**src/rtl/logic_unit_pkg.sv**
```systemverilog
// Shared definitions for the pipelined bitwise logic unit.
// Optional build macro used by logic_unit_pipe: LOGIC_POPCNT_EN (adds out_pop).
package logic_unit_pkg;

  localparam int OPW = 3;

  typedef enum logic [OPW-1:0] {
    OP_AND    = 3'd0,
    OP_OR     = 3'd1,
    OP_NOR    = 3'd2,
    OP_XOR    = 3'd3,
    OP_XNOR   = 3'd4,
    OP_NAND   = 3'd5,
    OP_NOT_A  = 3'd6,
    OP_PASS_A = 3'd7
  } logic_op_t;

endpackage

```
**src/rtl/logic_op_core.sv**
```systemverilog
// Combinational opcode decode for the logic unit: result plus zero / all-ones /
// parity flags, evaluated over the full WIDTH result.
module logic_op_core
  import logic_unit_pkg::*;
#(
  parameter int WIDTH = 16
) (
  input  logic_op_t          op,
  input  logic [WIDTH-1:0]   a,
  input  logic [WIDTH-1:0]   b,
  output logic [WIDTH-1:0]   y,
  output logic               zero,
  output logic               ones,
  output logic               par
);

  // Opcode select; b is deliberately unused by the unary ops.
  always_comb begin
    y = '0;
    case (op)
      OP_AND:    y = a & b;
      OP_OR:     y = a | b;
      OP_NOR:    y = ~(a | b);
      OP_XOR:    y = a ^ b;
      OP_XNOR:   y = ~(a ^ b);
      OP_NAND:   y = ~(a & b);
      OP_NOT_A:  y = ~a;
      OP_PASS_A: y = a;
      default:   y = '0;
    endcase
  end

  // Status flags for the ALU status logic.
  always_comb begin
    zero = (y == '0);
    ones = &y;
    par  = ^y;
  end

endmodule

```
**src/rtl/logic_unit_pipe.sv**
```systemverilog
// Two-stage pipelined bitwise logic unit with valid/ready on both sides.
// S1 holds the operands, S2 holds the result and flags. Backpressure ripples
// combinationally from out_ready to in_ready (no skid buffer).
// Optional build macro: LOGIC_POPCNT_EN adds a registered popcount output out_pop.
module logic_unit_pipe
  import logic_unit_pkg::*;
#(
  parameter int WIDTH = 16
) (
  input  logic                   clk,
  input  logic                   rst,
  input  logic                   in_valid,
  output logic                   in_ready,
  input  logic [OPW-1:0]         in_op,
  input  logic [WIDTH-1:0]       in_a,
  input  logic [WIDTH-1:0]       in_b,
  output logic                   out_valid,
  input  logic                   out_ready,
  output logic [WIDTH-1:0]       out_y,
  output logic                   out_zero,
  output logic                   out_ones,
  output logic                   out_par
`ifdef LOGIC_POPCNT_EN
  ,
  output logic [$clog2(WIDTH+1)-1:0] out_pop
`endif
);

  logic             s1_valid;
  logic_op_t        s1_op;
  logic [WIDTH-1:0] s1_a;
  logic [WIDTH-1:0] s1_b;

  logic             s2_valid;
  logic [WIDTH-1:0] s2_y;
  logic             s2_zero;
  logic             s2_ones;
  logic             s2_par;

  logic             s1_adv;
  logic             s2_adv;

  logic [WIDTH-1:0] core_y;
  logic             core_zero;
  logic             core_ones;
  logic             core_par;

  // Handshake: a stage may load when it is empty or its contents move on.
  always_comb begin
    s2_adv   = ~s2_valid | out_ready;
    s1_adv   = ~s1_valid | s2_adv;
    in_ready = s1_adv;
  end

  // Stage 1: capture operands; data regs only load on an actual transfer.
  always_ff @(posedge clk or posedge rst) begin
    if (rst) begin
      s1_valid <= 1'b0;
      s1_op    <= OP_AND;
      s1_a     <= '0;
      s1_b     <= '0;
    end else if (s1_adv) begin
      s1_valid <= in_valid;
      if (in_valid) begin
        s1_op <= logic_op_t'(in_op);
        s1_a  <= in_a;
        s1_b  <= in_b;
      end
    end
  end

  logic_op_core #(
    .WIDTH (WIDTH)
  ) u_core (
    .op   (s1_op),
    .a    (s1_a),
    .b    (s1_b),
    .y    (core_y),
    .zero (core_zero),
    .ones (core_ones),
    .par  (core_par)
  );

  // Stage 2: register result and flags; held stable while out_ready is low.
  always_ff @(posedge clk or posedge rst) begin
    if (rst) begin
      s2_valid <= 1'b0;
      s2_y     <= '0;
      s2_zero  <= 1'b1;
      s2_ones  <= 1'b0;
      s2_par   <= 1'b0;
    end else if (s2_adv) begin
      s2_valid <= s1_valid;
      if (s1_valid) begin
        s2_y    <= core_y;
        s2_zero <= core_zero;
        s2_ones <= core_ones;
        s2_par  <= core_par;
      end
    end
  end

`ifdef LOGIC_POPCNT_EN
  localparam int POPW = $clog2(WIDTH + 1);

  logic [POPW-1:0] core_pop;
  logic [POPW-1:0] s2_pop;

  // Popcount of the stage-1 result, summed bit by bit.
  always_comb begin
    core_pop = '0;
    for (int i = 0; i < WIDTH; i++) begin
      core_pop = core_pop + POPW'(core_y[i]);
    end
  end

  // Popcount register travels with the S2 result.
  always_ff @(posedge clk or posedge rst) begin
    if (rst) begin
      s2_pop <= '0;
    end else if (s2_adv && s1_valid) begin
      s2_pop <= core_pop;
    end
  end

  assign out_pop = s2_pop;
`endif

  assign out_valid = s2_valid;
  assign out_y     = s2_y;
  assign out_zero  = s2_zero;
  assign out_ones  = s2_ones;
  assign out_par   = s2_par;

endmodule

```
**config.mk**
```make
export PLATFORM = asap7
export DESIGN_NAME = logic_unit_pipe
export DESIGN_NICKNAME = d
export VERILOG_FILES = /design/src/rtl/logic_unit_pkg.sv /design/src/rtl/logic_op_core.sv /design/src/rtl/logic_unit_pipe.sv
export SDC_FILE = /design/constraint.sdc
export NUM_CORES = 1
export LEC_CHECK = 0
export BUFFER_PORTS_ARGS = -buffer_cell BUFx2_ASAP7_75t_R
export CAP_MARGIN = 5
export CORE_MARGIN = 3
export CORE_UTILIZATION = 59
export CORNER = BC
export CTS_CLUSTER_DIAMETER = 50
export DETAILED_ROUTE_END_ITERATION = 10
export PLACE_DENSITY = 0.81
export SYNTH_ARGS = -nofsm -noshare
export SYNTH_HDL_FRONTEND = slang
export SYNTH_SLANG_ARGS = --single-unit
```
**constraint.sdc**
```tcl
# times in ps, capacitances in fF
create_clock -name clk -period 325 [get_ports clk]
set_input_delay 32.5 -clock clk [delete_from_list [all_inputs] [get_ports clk]]
set_output_delay 32.5 -clock clk [all_outputs]
set_load 0.5 [all_outputs]
```
==> flow_summary_export.csv <==
group,metric,value,unit
setup_path,r2r_cells,10,
timing,maxSlewHeadroom,61.6,%
cells_and_area,drive_above_1_share,43.9,%
clocking,cts_tree,"built",
global_routing,grt_use_total,5.73,%
timing,fin_crit,314,ps
cells_and_area,num-nets-final,593,
clocking,clk_latency,44,ps
clocking,htree_levels,2,
timing,fmax,3180,MHz
clocking,clock-root-buffer,"BUFx2",
power,power,1.01,mW
timing,whs,3.87,ps
setup_path,r2r_end,"out_par",
setup_path,critPathMaxFanout,16,
floorplanning,die_h,15.8,um
cells_and_area,seq_area,21.2,um^2
setup_path,r2r-start,"s1_op[1]",
logic_synthesis,async_flop_share,100,%
clocking,numCtsBuffers,5,
timing,timing.final.crit_share,96.7,%
timing,hold_viol,0,
logic_synthesis,yosys.area_share.simple,15.8,%
worst_hold_path,hold_path_end,"out_valid",
clocking,clock_path_buffers,2,
setup_path,r2r_setup_slack,11,ps
job,max_cap_viol_count,0,
worst_hold_path,hold_class,"in2reg",
placed_design,io_buffers,59,
timing,clock_skew,5.83,ps
logic_synthesis,syn_area_per_cell,0.136,um^2
timing,rsz0062_at_grt,"false",
worst_hold_path,worstHoldPathCells,3,
logic_synthesis,synth_area,56.7,um^2
logic_synthesis,ys_seq_area_share,37.4,%
placed_design,dp_slack,21.5,ps
global_routing,grt_pass1_wl,1900,um
cells_and_area,layout_common_cells,"BUFx2, OA21x2, DFFASRHQNx1, TIEHIx1, AO21x1",
setup_path,cp_data_required_time,355,ps
logic_synthesis,synth-compound-area-share,33.6,%
routing,routed_via_density,6.93,
logic_synthesis,synth-seq-cells,56,
cells_and_area,final_area,66.7,um^2
setup_path,cp-start-kind,"register",
routing,dr.pass1.iters,6,
routing,wirelength,1210,um
clocking,clk_pin_slew,36,ps
placed_design,routabilityCongestion,0.592,
placed_design,placed_cell_area,63.5,um^2
floorplanning,initial_core_util,61.4,%
cells_and_area,mostFrequentLayoutCell,"BUFx2",
routing,vias,4322,
power,ir_drop,4.69,mV
routing,wl_per_cell,1.94,um
setup_path,arrival,344,ps
global_routing,grt_pass1_vias,3910,
routing,drtAntennaViolNets,0,
logic_synthesis,synthFlopType,"DFFASRHQNx1",
run_status,status,"finished, final reports clean",
cells_and_area,diodes,0,
cells_and_area,fill_cells,491,
logic_synthesis,synth_comb_area_leader,"compound AO/OA/AOI/OAI gates",
global_routing,grt_max_degree,49,
floorplanning,core_area,92.4,um^2
timing,finalWorstSetupSlack,10.7,ps
cells_and_area,multi_input_area,30.4,um^2
floorplanning,ios,60,
setup_path,crit_path_end_kind,"register",
logic_synthesis,synthCells,417,
logic_synthesis,synth_xor_xnor_area_share,2.39,%
power,p_leak,33.8,nW
cells_and_area,areaGrowthSynthToFinish,17.6,%
floorplanning,rows,35,
logic_synthesis,yosys_warnings,1,
routing,drt-initial-drc-count,118,
floorplanning,die-area,250,um^2
clocking,cts.sinks,56,
timing,finalMaxSlewViolations,0,
logic_synthesis,yosysUniqueCellTypes,43,
power,power_density,15200,nW/um^2
timing,finalSetupViolCount,0,
global_routing,grt_overflow_total,0,
timing,tightest_slew,123,ps
setup_path,worstSetupPathType,"reg2reg",
timing,setup-tns-final,0,ps
logic_synthesis,synth_fa_ha_area_share,1.85,%
placed_design,post-dp-hpwl,922,um
routing,drc_errors,0,
worst_hold_path,min_from,"out_ready",
floorplanning,die_x,15.8,um
==> synth_stat cells, types with 7 or more instances <==
library cell  instances  area [um^2]
NAND2x1              38         3.32
OA21x2               66         6.74
AO21x1               48         4.20
OA211x2              11         1.28
BUFx2                18         1.31
INVx1                47         2.06
AND2x2               16         1.40
OR3x1                15         1.31
DFFASRHQNx1          56         21.2
MAJx2                 8         1.05
OR2x2                 7        0.612
AOI21x1              11         1.28
==> routing by layer <==
layer  part of all wire [%]  global-route usage [%]  wire (um)
M5                      4.1                    1.70         50
M2                       35                    12.8        424
M4                       16                    3.09        191
M7                        0                       0          0
M6                        0                       0          0
M3                       45                    10.5        546
==> how the worst max path moves through the flow <==
stage / from / to / slack, ps / depth (start not counted)
final: s1_op[1] / out_par / 11 / 10
after global routing: s1_op[1] / out_par / 4 / 10
after CTS: s1_op[1] / out_par / 13 / 10
after detailed placement: s1_op[1] / out_par / 22 / 10
after global placement: s1_op[1] / out_par / 27 / 10
after floorplan: s1_op[1] / out_par / 53 / 10
==> power breakdown <==
part	leakage, nW	switching [mW]	internal (mW)
Combinational	26.5	0.256	0.289
Clock	0.489	0.0767	0.0460
Sequential	6.82	0.0499	0.297
Total	33.8	0.382	0.632
==> sequential cells by signal (all words and copies together), names as in the netlist <==
signal	count
s1_b	16
s1_op	3
s1_a	16
out_y	16
out_ones	1
out_par	1
s1_valid	1
out_valid	1
out_zero	1
==> per-stage QoR <==
stage               util [%]  std cells
finish                  72.3        624
global route            72.3        624
CTS                     72.0        621
detailed placement      68.7        581
global placement        68.7        581
floorplan                  -        472
==> final cells by class <==
class,instances,area share [%]
Sequential cell,56,31.8
Multi-Input combinational cell,283,45.6
Timing Repair Buffer,103,11.5
Tie cell,56,3.67
Inverter,49,3.34
Clock buffer,7,1.00
Tap cell,70,3.06
==> timing repair <==
action                    in CTS  in global routing
hold buffers                  33                  3
hold endpoints to repair      33                  3
setup buffers                  0                  0
resized for setup              0                  0
==> critical path: stages (launching register included) <==
cell and delay, ps:
DFFASRHQNx1 48, BUFx3 29, NOR2x2 31, NAND2x1 38, NAND2x1 17, OA22x2 24
AO211x2 18, OA211x2 29, OR4x1 32, AOI21x1 11, OA31x2 21
==> kinds of logic (layout without fill, tap and decap cells) <==
kind of cell	Yosys count	after routing
AOI/OAI and AO/OA	169	169
and+or+nand+nor	98	98
buffers and inverters	77	159
DFF	56	56
adders and majority gates	8	8
xor gates and xnor gates	8	8
other	1	56
Note: power is estimated with default switching activity, not from simulation.
